`src/rtl/neo_strand_ctrl_gen2_if.sv`:
```
// neo_strand_ctrl_gen2_if: host load/send handshake and strand output bundle
interface neo_strand_ctrl_gen2_if #(
    parameter int PIX_W = 3
);
    logic [7:0]       color_level;
    logic [1:0]       color_index;
    logic [PIX_W-1:0] pixel_index;
    logic             load_color;
    logic             send_it;
    logic             neo_data;
    logic             ready_to_load;
    logic             ready_to_send;
    logic             busy;

    modport master (
        output color_level, color_index, pixel_index, load_color, send_it,
        input  neo_data, ready_to_load, ready_to_send, busy
    );

    modport slave (
        input  color_level, color_index, pixel_index, load_color, send_it,
        output neo_data, ready_to_load, ready_to_send, busy
    );
endinterface

```
`src/rtl/neo_strand_ctrl_gen2.sv`:
```
// neo_strand_ctrl_gen2: NeoPixel strand serialiser with pixel store; NEO_DOUBLE_BUFFER_EN adds a back buffer
module neo_strand_ctrl_gen2 #(
    parameter int NUM_PIXELS   = 5,
    parameter int COLOR_CH     = 3,
    parameter int T1H          = 35,
    parameter int T1L          = 30,
    parameter int T0H          = 18,
    parameter int T0L          = 40,
    parameter int LATCH_CYCLES = 2500
) (
    input logic                   clock,
    input logic                   reset,
    neo_strand_ctrl_gen2_if.slave bus
);
    localparam int NBYTES = NUM_PIXELS * COLOR_CH;
    localparam int NBITS  = NBYTES * 8;
    localparam int BW     = $clog2(NBITS);
    localparam int AW     = $clog2(NBYTES);
    localparam int TA     = T1H > T1L ? T1H : T1L;
    localparam int TB     = T0H > T0L ? T0H : T0L;
    localparam int TC     = TA > TB ? TA : TB;
    localparam int TMAX   = TC > LATCH_CYCLES ? TC : LATCH_CYCLES;
    localparam int CW     = $clog2(TMAX + 1);

    typedef enum logic [1:0] {IDLE, HIGH, LOW, LATCH} state_t;

    state_t          state_q;
    logic [BW-1:0]   bit_q;
    logic [CW-1:0]   cnt_q;
    logic [7:0]      byte_q;
    logic            neo_q;
    // Bytes stored in wire order: pixel*COLOR_CH + slot, slot 0=G 1=R 2=B 3=W
    logic [7:0]      mem_q [NBYTES];
`ifdef NEO_DOUBLE_BUFFER_EN
    logic [7:0]      front_q [NBYTES];
`endif

    logic [1:0]      slot_d;
    logic [AW-1:0]   wr_addr_d;
    logic [AW-1:0]   nxt_addr_d;
    logic [7:0]      nxt_byte_d;
    logic            wr_en_d;
    logic            accept_d;
    logic            rdy_load_d;
    logic            last_d;
    logic [CW-1:0]   hi_last_d;
    logic [CW-1:0]   lo_last_d;

    // Write decode, next-byte fetch and per-bit timing limits
    always_comb begin
        slot_d     = bus.color_index == 2'd2 ? 2'd0 : bus.color_index == 2'd3 ? 2'd3 : bus.color_index + 2'd1;
        wr_addr_d  = AW'(int'(bus.pixel_index) * COLOR_CH + int'(slot_d));
`ifdef NEO_DOUBLE_BUFFER_EN
        rdy_load_d = 1'b1;
`else
        rdy_load_d = state_q == IDLE || state_q == LATCH;
`endif
        wr_en_d    = bus.load_color && rdy_load_d && int'(bus.pixel_index) < NUM_PIXELS
                     && (COLOR_CH == 4 || bus.color_index != 2'd3);
        accept_d   = state_q == IDLE && bus.send_it;
        nxt_addr_d = AW'(int'(bit_q[BW-1:3]) + 1);
`ifdef NEO_DOUBLE_BUFFER_EN
        nxt_byte_d = front_q[nxt_addr_d];
`else
        nxt_byte_d = mem_q[nxt_addr_d];
`endif
        last_d     = bit_q == BW'(NBITS - 1);
        hi_last_d  = byte_q[7] ? CW'(T1H - 1) : CW'(T0H - 1);
        lo_last_d  = byte_q[7] ? CW'(T1L - 1) : CW'(T0L - 1);
    end

    // Pixel store: host writes, and the back-to-front snapshot when a frame starts
    always_ff @(posedge clock or negedge reset) begin
        if (!reset) begin
            for (int i = 0; i < NBYTES; i++) begin
                mem_q[i] <= '0;
`ifdef NEO_DOUBLE_BUFFER_EN
                front_q[i] <= '0;
`endif
            end
        end else begin
`ifdef NEO_DOUBLE_BUFFER_EN
            if (accept_d)
                for (int i = 0; i < NBYTES; i++) front_q[i] <= mem_q[i];
`endif
            if (wr_en_d) mem_q[wr_addr_d] <= bus.color_level;
        end
    end

    // Serialiser FSM; the first byte is captured from the pre-write store so a coincident load does not leak into it
    always_ff @(posedge clock or negedge reset) begin
        if (!reset) begin
            state_q <= IDLE;
            bit_q   <= '0;
            cnt_q   <= '0;
            byte_q  <= '0;
            neo_q   <= 1'b0;
        end else begin
            case (state_q)
                IDLE: if (accept_d) begin
                    state_q <= HIGH;
                    neo_q   <= 1'b1;
                    cnt_q   <= '0;
                    bit_q   <= '0;
                    byte_q  <= mem_q[0];
                end
                HIGH: if (cnt_q == hi_last_d) begin
                    state_q <= LOW;
                    neo_q   <= 1'b0;
                    cnt_q   <= '0;
                end else cnt_q <= cnt_q + 1'b1;
                LOW: if (cnt_q == lo_last_d) begin
                    cnt_q <= '0;
                    if (last_d) begin
                        state_q <= LATCH;
                        bit_q   <= '0;
                    end else begin
                        state_q <= HIGH;
                        neo_q   <= 1'b1;
                        bit_q   <= bit_q + 1'b1;
                        byte_q  <= bit_q[2:0] == 3'd7 ? nxt_byte_d : {byte_q[6:0], 1'b0};
                    end
                end else cnt_q <= cnt_q + 1'b1;
                LATCH: if (cnt_q == CW'(LATCH_CYCLES - 1)) begin
                    state_q <= IDLE;
                    cnt_q   <= '0;
                end else cnt_q <= cnt_q + 1'b1;
                default: state_q <= IDLE;
            endcase
        end
    end

    assign bus.neo_data      = neo_q;
    assign bus.ready_to_send = state_q == IDLE;
    assign bus.busy          = state_q != IDLE;
    assign bus.ready_to_load = rdy_load_d;
endmodule

```
`src/flat_wrapper.sv`:
```
// flat-port wrapper written by rule: the top's interface ports become plain ports
module neo_strand_ctrl_gen2_flat 
#(
    parameter int NUM_PIXELS   = 5,
    parameter int COLOR_CH     = 3,
    parameter int T1H          = 35,
    parameter int T1L          = 30,
    parameter int T0H          = 18,
    parameter int T0L          = 40,
    parameter int LATCH_CYCLES = 2500
)
  (clock, reset, bus_color_level, bus_color_index, bus_pixel_index, bus_load_color, bus_send_it, bus_neo_data, bus_ready_to_load, bus_ready_to_send, bus_busy);
  neo_strand_ctrl_gen2_if bus_i ();
  input logic clock;
  input logic reset;
  input wire logic [$bits(bus_i.color_level)-1:0] bus_color_level;
  input wire logic [$bits(bus_i.color_index)-1:0] bus_color_index;
  input wire logic [$bits(bus_i.pixel_index)-1:0] bus_pixel_index;
  input wire logic [$bits(bus_i.load_color)-1:0] bus_load_color;
  input wire logic [$bits(bus_i.send_it)-1:0] bus_send_it;
  output wire logic [$bits(bus_i.neo_data)-1:0] bus_neo_data;
  output wire logic [$bits(bus_i.ready_to_load)-1:0] bus_ready_to_load;
  output wire logic [$bits(bus_i.ready_to_send)-1:0] bus_ready_to_send;
  output wire logic [$bits(bus_i.busy)-1:0] bus_busy;
  assign bus_i.color_level = bus_color_level;
  assign bus_i.color_index = bus_color_index;
  assign bus_i.pixel_index = bus_pixel_index;
  assign bus_i.load_color = bus_load_color;
  assign bus_i.send_it = bus_send_it;
  assign bus_neo_data = bus_i.neo_data;
  assign bus_ready_to_load = bus_i.ready_to_load;
  assign bus_ready_to_send = bus_i.ready_to_send;
  assign bus_busy = bus_i.busy;
  neo_strand_ctrl_gen2 #(.NUM_PIXELS(NUM_PIXELS), .COLOR_CH(COLOR_CH), .T1H(T1H), .T1L(T1L), .T0H(T0H), .T0L(T0L), .LATCH_CYCLES(LATCH_CYCLES)) u_core (.clock(clock), .reset(reset), .bus(bus_i));
endmodule
```
`config.mk`:
```
export PLATFORM = ihp-sg13g2
export DESIGN_NAME = neo_strand_ctrl_gen2_flat
export DESIGN_NICKNAME = d
export VERILOG_FILES = /design/src/rtl/neo_strand_ctrl_gen2_if.sv /design/src/rtl/neo_strand_ctrl_gen2.sv /design/src/flat_wrapper.sv
export SDC_FILE = /design/constraint.sdc
export NUM_CORES = 1
export LEC_CHECK = 0
export BUFFER_PORTS_ARGS = -buffer_cell sg13g2_buf_2
export CORE_MARGIN = 22
export CORE_UTILIZATION = 56
export CTS_CLUSTER_DIAMETER = 40
export DETAILED_ROUTE_END_ITERATION = 8
export GPL_ROUTABILITY_DRIVEN = 0
export MAX_ROUTING_LAYER = Metal4
export PLACE_DENSITY = 0.89
export SLEW_MARGIN = 15
export SYNTH_ARGS = -nofsm -noshare
export SYNTH_HDL_FRONTEND = slang
export SYNTH_SLANG_ARGS = --single-unit
export TNS_END_PERCENT = 5
```
`constraint.sdc`:
```
create_clock -name clock -period 1.29 [get_ports clock]
set_clock_uncertainty 0.05 [all_clocks]
set_input_delay 0.129 -clock clock [delete_from_list [all_inputs] [get_ports clock]]
set_output_delay 0.129 -clock clock [all_outputs]
set_load 0.01 [all_outputs]
```
# Word level (Yosys, flattened, before mapping)
# Index checks and enable logic that the tools add are counted.
# totals
output_inout_bits	4
n_memories	0
word_cells	97
input_bits	17
latch_bits	0
rom_bits	0
reg_bits	150
mem_bits_rw	0
# classes
magnitude_cmp	4
n_eq_ne	16
div_mod_pow	0
muxes	35
shifts	0
add_sub_neg	5
n_bitwise	2
multipliers	1
reduce_logical	14
# ops
op	count
bitwise mux 120 bit	1
2-to-1 mux 8 bit	7
2-to-1 mux 12 bit	4
case mux 12 bit (4 select lines)	1
binary-select mux 8 bit (select 4 bit)	1
demux 8 bit (select 4 bit)	1
== test 12 bit	2
2-to-1 mux 7 bit	3
case mux 8 bit (2 select lines)	1
2-to-1 mux 2 bit	7
case mux 7 bit (2 select lines)	1
adder 12 x 1 -> 12 bit (second input constant)	1
== test 12 bit (second input constant)	1
2-to-1 mux 6 bit	2
greater-or-equal comparator 5 bit (second input constant)	2
inverter 4 -> 5 bit	2
== test 2 bit (second input constant)	4
case mux 2 bit (4 select lines)	1
AND reduction 4 bit	2
adder 7 x 1 -> 7 bit (second input constant)	1
== test 7 bit (second input constant)	1
!= test 2 x 1 -> 1 bit (second input constant)	3
!= test 2 bit (second input constant)	3
logical AND 1 bit	5
16 further kinds	20

# Depth between registers and ports, before layout
# depth
ltp_word	10
ltp_mapped	10
depth_no_buf	6

# Worst setup path after synthesis
# No wires, ideal clock.
# synth_path
path_kind	reg2reg
startpoint	reg u_core.state_q[1]
endpoint	reg u_core.mem_q[10] in the netlist's numbering
synth_period_minus_slack_ns	1.302
t_required_ns	1.118
setup_slack_ns	-0.012
t_arrival_ns	1.130
path_buffers	3
setup_ns	0.122
path_stages_with_launch	10
path_cell_list	dfrbpq_1 nor2b_1 buf_4 nor2_2 and4_1 buf_2 nand3_1 nor2b_1 buf_2 mux2_1
# synth_between
elab_chain_len	5
elab_cells_between_ends	6
classes_between	1 x eq/ne; 5 x reduce/logical
# synth_lines
item	line_no	rtl
start, declared	neo_strand_ctrl_gen2.sv:27	state_t state_q;
start signal, assigned	neo_strand_ctrl_gen2.sv:93	state_q <= IDLE;
start signal, assigned	neo_strand_ctrl_gen2.sv:101	state_q <= HIGH;
start signal, assigned	neo_strand_ctrl_gen2.sv:108	state_q <= LOW;
== test 2 bit or logical NOT 2 bit (tied branches)	neo_strand_ctrl_gen2.sv:56	rdy_load_d = state_q == IDLE || state_q == LATCH;
logical OR 1 bit *	neo_strand_ctrl_gen2.sv:56	
named net bus_ready_to_load	flat_wrapper.sv:22	output wire logic [$bits(bus_i.ready_to_load)-1:0] bus_ready_to_load;
logical AND 1 bit * (2 in a row)	neo_strand_ctrl_gen2.sv:58	wr_en_d = bus.load_color && rdy_load_d && int'(bus.pixel_index) < NUM_PIXELS
logical AND 1 bit *	neo_strand_ctrl_gen2.sv:59	&& (COLOR_CH == 4 || bus.color_index != 2'd3);
end signal, assigned by index	neo_strand_ctrl_gen2.sv:86	if (wr_en_d) mem_q[wr_addr_d] <= bus.color_level;
end, declared	neo_strand_ctrl_gen2.sv:33	logic [7:0] mem_q [NBYTES];
# The timed path passes the listed nets; every way through them passes the cells marked *.
# A chain may end at the register's enable or synchronous reset.

# Worst setup path after layout
# layout_path
startpoint	reg u_core.bit_q[3]
endpoint	reg u_core.byte_q[2]
# layout_between
elab_chain_len	9
elab_cells_between_ends	12
classes_between	1 x add/sub; 2 x eq/ne; 7 x mux; 1 x bitwise; 1 x reduce/logical
# layout_lines
item	line_no	rtl
start, declared	neo_strand_ctrl_gen2.sv:28	logic [BW-1:0] bit_q;
start signal, assigned	neo_strand_ctrl_gen2.sv:120	bit_q <= bit_q + 1'b1;
adder 4 x 1 -> 4 bit	neo_strand_ctrl_gen2.sv:61	nxt_addr_d = AW'(int'(bit_q[BW-1:3]) + 1);
inverter 4 -> 5 bit (implied by the code)	neo_strand_ctrl_gen2.sv:65	nxt_byte_d = mem_q[nxt_addr_d];
binary-select mux 8 bit (select 4 bit)	neo_strand_ctrl_gen2.sv:65	
2-to-1 mux 8 bit (implied by the code) (2 in a row)	neo_strand_ctrl_gen2.sv:65	
2-to-1 mux 8 bit	neo_strand_ctrl_gen2.sv:121	byte_q <= bit_q[2:0] == 3'd7 ? nxt_byte_d : {byte_q[6:0], 1'b0};
2-to-1 mux 8 bit	neo_strand_ctrl_gen2.sv:114	if (last_d) begin
2-to-1 mux 8 bit	neo_strand_ctrl_gen2.sv:112	LOW: if (cnt_q == lo_last_d) begin
case mux 8 bit (2 select lines)	neo_strand_ctrl_gen2.sv:99	case (state_q)
end signal, assigned	neo_strand_ctrl_gen2.sv:105	byte_q <= mem_q[0];
end signal, assigned	neo_strand_ctrl_gen2.sv:121	
end, declared	neo_strand_ctrl_gen2.sv:30	logic [7:0] byte_q;
# Parallel ways exist; a longest one is shown, timed or not. The select of a mux whose other input is x is not followed.

==> results.tsv <==
metric	value	unit
Max-cap violations	0	
Seq pwr share	52.2	%
fmax	589	MHz
dpl ws	-126	ps
main combinational cell family by area after synthesis	multiplexers	
minimum clock period	1700	ps
NumNets Final	949	
CP bufs+invs	4	
Seq/Total Area, Yosys	51.6	%
max-fanout violation count	1	
total number of yosys warnings	1	
Die Wd	203	um
Sw Share	16.1	%
Pint	10000	uW
Die ar.	41400	um2
Startpoint Class	register	
vias per inst	7.65	
Synth-to-Final Area Change	23.4	%
Die Ht	203	um
vias in the first global route	6660	
Row Count	42	
CP Cell Sequence	buf_4 > buf_8 > buf_1 > nand2b_2 > buf_1 > o21ai_1 > o21ai_1 > nand3_1 > nand4_1 > mux2_1	
mux cell area share after synthesis	19.8	%
Setup crit end kind	register	
Mapped Avg Cell Area	19.3	um2
Worst VDD drop	8.02	mV
CP max stage delay	230	ps
Max clock buf depth	3	
first-pass GRT wire length	50800	um
Mapped Nets	754	
CTS buffer count	49	
layout cell share with drive strength beyond 1	19.3	%
setup violators final	117	
RSZ-0062 raised after global routing	yes	
Clk Tree Root Cell	buf_8	
Pins Over Slew Limit	0	
Sinks on Clock Net	150	
violations in the final reports	max-fanout violations, negative setup slack	
CTS tree	built	
Main synth FF type	dfrbpq_1	
count of buffers from port buffering	20	
wl on Metal2	16800	um
Hold Crit Class	input port to register	
Final Instance Count excl. Fillers	940	
post-synth top area share	51.6	%
tap cells	0	
Worst Setup Path Type	register to register	
Static Leak	0.660	uW
DRC Markers	0	
cell count after synthesis	737	
Top delay family on crit path	simple AND/OR/NAND/NOR gates	
Yosys top cell by area	dfrbpq_1	
vias	7187	
top post-synthesis cells by count	dfrbpq_1 (150), mux2_1 (145), o21ai_1 (53)	
Yosys reg bits	150	
grt ovf	0	
DR WL/cell	38.7	um
Synth cell types	33	
Metal3 WL	13700	um
Arr. time, crit path	1900	ps
Metal4 wire length	5840	um
Reg clk slew, reported paths	30	ps
Clk pwr share	45.8	%
Critical Path RT	1490	ps
slew of the pin with the lowest slew margin	277	ps
Net Sw Power	1930	uW
initial antenna violation count	0	
run status	finished with violations	
simple-gate share of the synthesized area	13.8	%
Compound-Gate Fraction of Synth Area	8.12	%
Clock Latency Late Sink	380	ps
Area contributors post-synth	dfrbpq_1 (52%), mux2_1 (18%), o21ai_1 (3.4%)	
GR Util All Layers	15.0	%
Post-DP HPWL	20600	um
Core Region	25300	um2
worst-path fanout max	8	
Antenna Cells	0	
synthesized cell area	14200	um2
slowest CP cell	dfrbpq_2	
Antenna Nets Post-Route	0	
largest net degree at the start of global routing	17	
xor/xnor share of the synthesized area	1.12	%
final WL	36300	um
Final Cycle Share	132	%
final hold violations	0	
count leader, synth	dfrbpq_1	
Starting Density	56.3	%
H-tree depth	5	
PwrDens	679	nW/um2
post-route setup slack	-409	ps
Detailed Routing Iterations Pass 1	6	
I/O pin cnt	21	
final core occ	69.5	%
DR iter-0 viols	695	
combinational share of power	2.0	%
Placed Cells	845	
max-slew headroom at the worst pin	89.0	%
## cells by family (layout without fill, tap and decap cells)
family          count (synthesis)  count (layout)
mux                           150             150
simple gates                  219             219
xor+xnor                       11              11
buf+inv                        93             296
flops                         150             150
compound gates                114             114
## path summary, 6_finish.rpt
path,slack [ps],from,depth (start not counted),to
worst min register to register,250,u_core.bus.neo_data,2,u_core.bus.neo_data
worst max-delay path,-410,u_core.bit_q[3],10,u_core.byte_q[2]
min in group asynchronous,340,reset,2,u_core.state_q[1]
worst max register to register,-410,u_core.bit_q[3],10,u_core.byte_q[2]
worst min-delay path,20,bus_color_level[7],2,u_core.mem_q[47]
max in group asynchronous,350,reset,5,u_core.mem_q[105]
## cell usage in the layout (no fill, tap or decap), types with 3 or more instances in the layout
master / count
a21o_1: 3
a21oi_1: 24
a221oi_1: 15
a22oi_1: 17
and2_1: 7
and3_1: 6
and4_1: 3
buf_1: 106
buf_16: 18
buf_2: 60
buf_4: 14
buf_8: 58
dfrbpq_1: 144
dfrbpq_2: 6
dlygate4sd3_1: 8
inv_1: 29
inv_2: 3
mux2_1: 145
mux4_1: 5
nand2_1: 41
nand2b_1: 24
nand3_1: 28
nand3b_1: 7
nand4_1: 15
nor2_1: 40
nor2_2: 5
nor2b_1: 3
nor2b_2: 6
nor3_1: 11
nor3_2: 3
nor4_2: 3
o21ai_1: 53
or2_1: 8
xnor2_1: 7
xor2_1: 4
## per-stage QoR
| step | hold WS, ps | instance area (um2) | total power (uW) | TNS, ps |
|---|---|---|---|---|
| finish | 17.9 | 17600 | 11900 | -5940 |
| global placement | 242 | 15300 | 6470 | -4350 |
| CTS | 8.60 | 17200 | 11800 | -2040 |
| floorplan | 176 | 14200 | 6350 | -97.8 |
| global route | 12.4 | 17600 | 12100 | -17320 |
| detailed placement | 248 | 15300 | 6480 | -6330 |
## sequential cells by signal, indices dropped and copies added (netlist names)
register / count
u_core.byte_q: 8
u_core.cnt_q: 12
u_core.bus.neo_data: 1
u_core.bit_q: 7
u_core.state_q: 2
u_core.mem_q: 120
## metal layers
metal	vias up	share of wire, %	global-route usage (%)
Metal5	-	0	-
Metal4	0	16	2.87
Metal3	711	38	14.6
Metal2	3338	46	27.6
Metal1	3138	-	-
## worst reg2reg max path, stage by stage, from the launching register on
cell	delay (ps)
dfrbpq_2	230
buf_4	110
buf_8	80
buf_1	70
nand2b_2	130
buf_1	100
o21ai_1	140
o21ai_1	160
nand3_1	110
nand4_1	190
mux2_1	200
## area by class of cell
cell class | instances | area [um2]
multi-input cells | 494 | 6200
inverters | 22 | 125
flip-flops and latches | 150 | 7360
repair buffers | 215 | 2330
fillers | 956 | 7730
clock buffers | 49 | 1500
clock inverters | 10 | 54.4
## repair_timing
| action | in CTS | in global routing |
|---|---|---|
| setup buffers | 9 | 19 |
| resized for setup | 20 | 46 |
| hold buffers | 8 | 0 |
| setup endpoints to repair | 120 | 149 |
| endpoints found under the hold margin | 50 | 0 |
| pin swaps | 18 | 32 |
## power groups by stage
stage / combinational, uW / clock (uW) / sequential, uW
2_1_floorplan: 65.2 / 0 / 6280
3_3_place_gp: 198 / 0 / 6280
3_5_place_dp: 204 / 0 / 6280
4_1_cts: 225 / 5360 / 6230
5_1_grt: 251 / 5660 / 6220
6_report: 236 / 5470 / 6230
(Power assumes the default switching activity.)
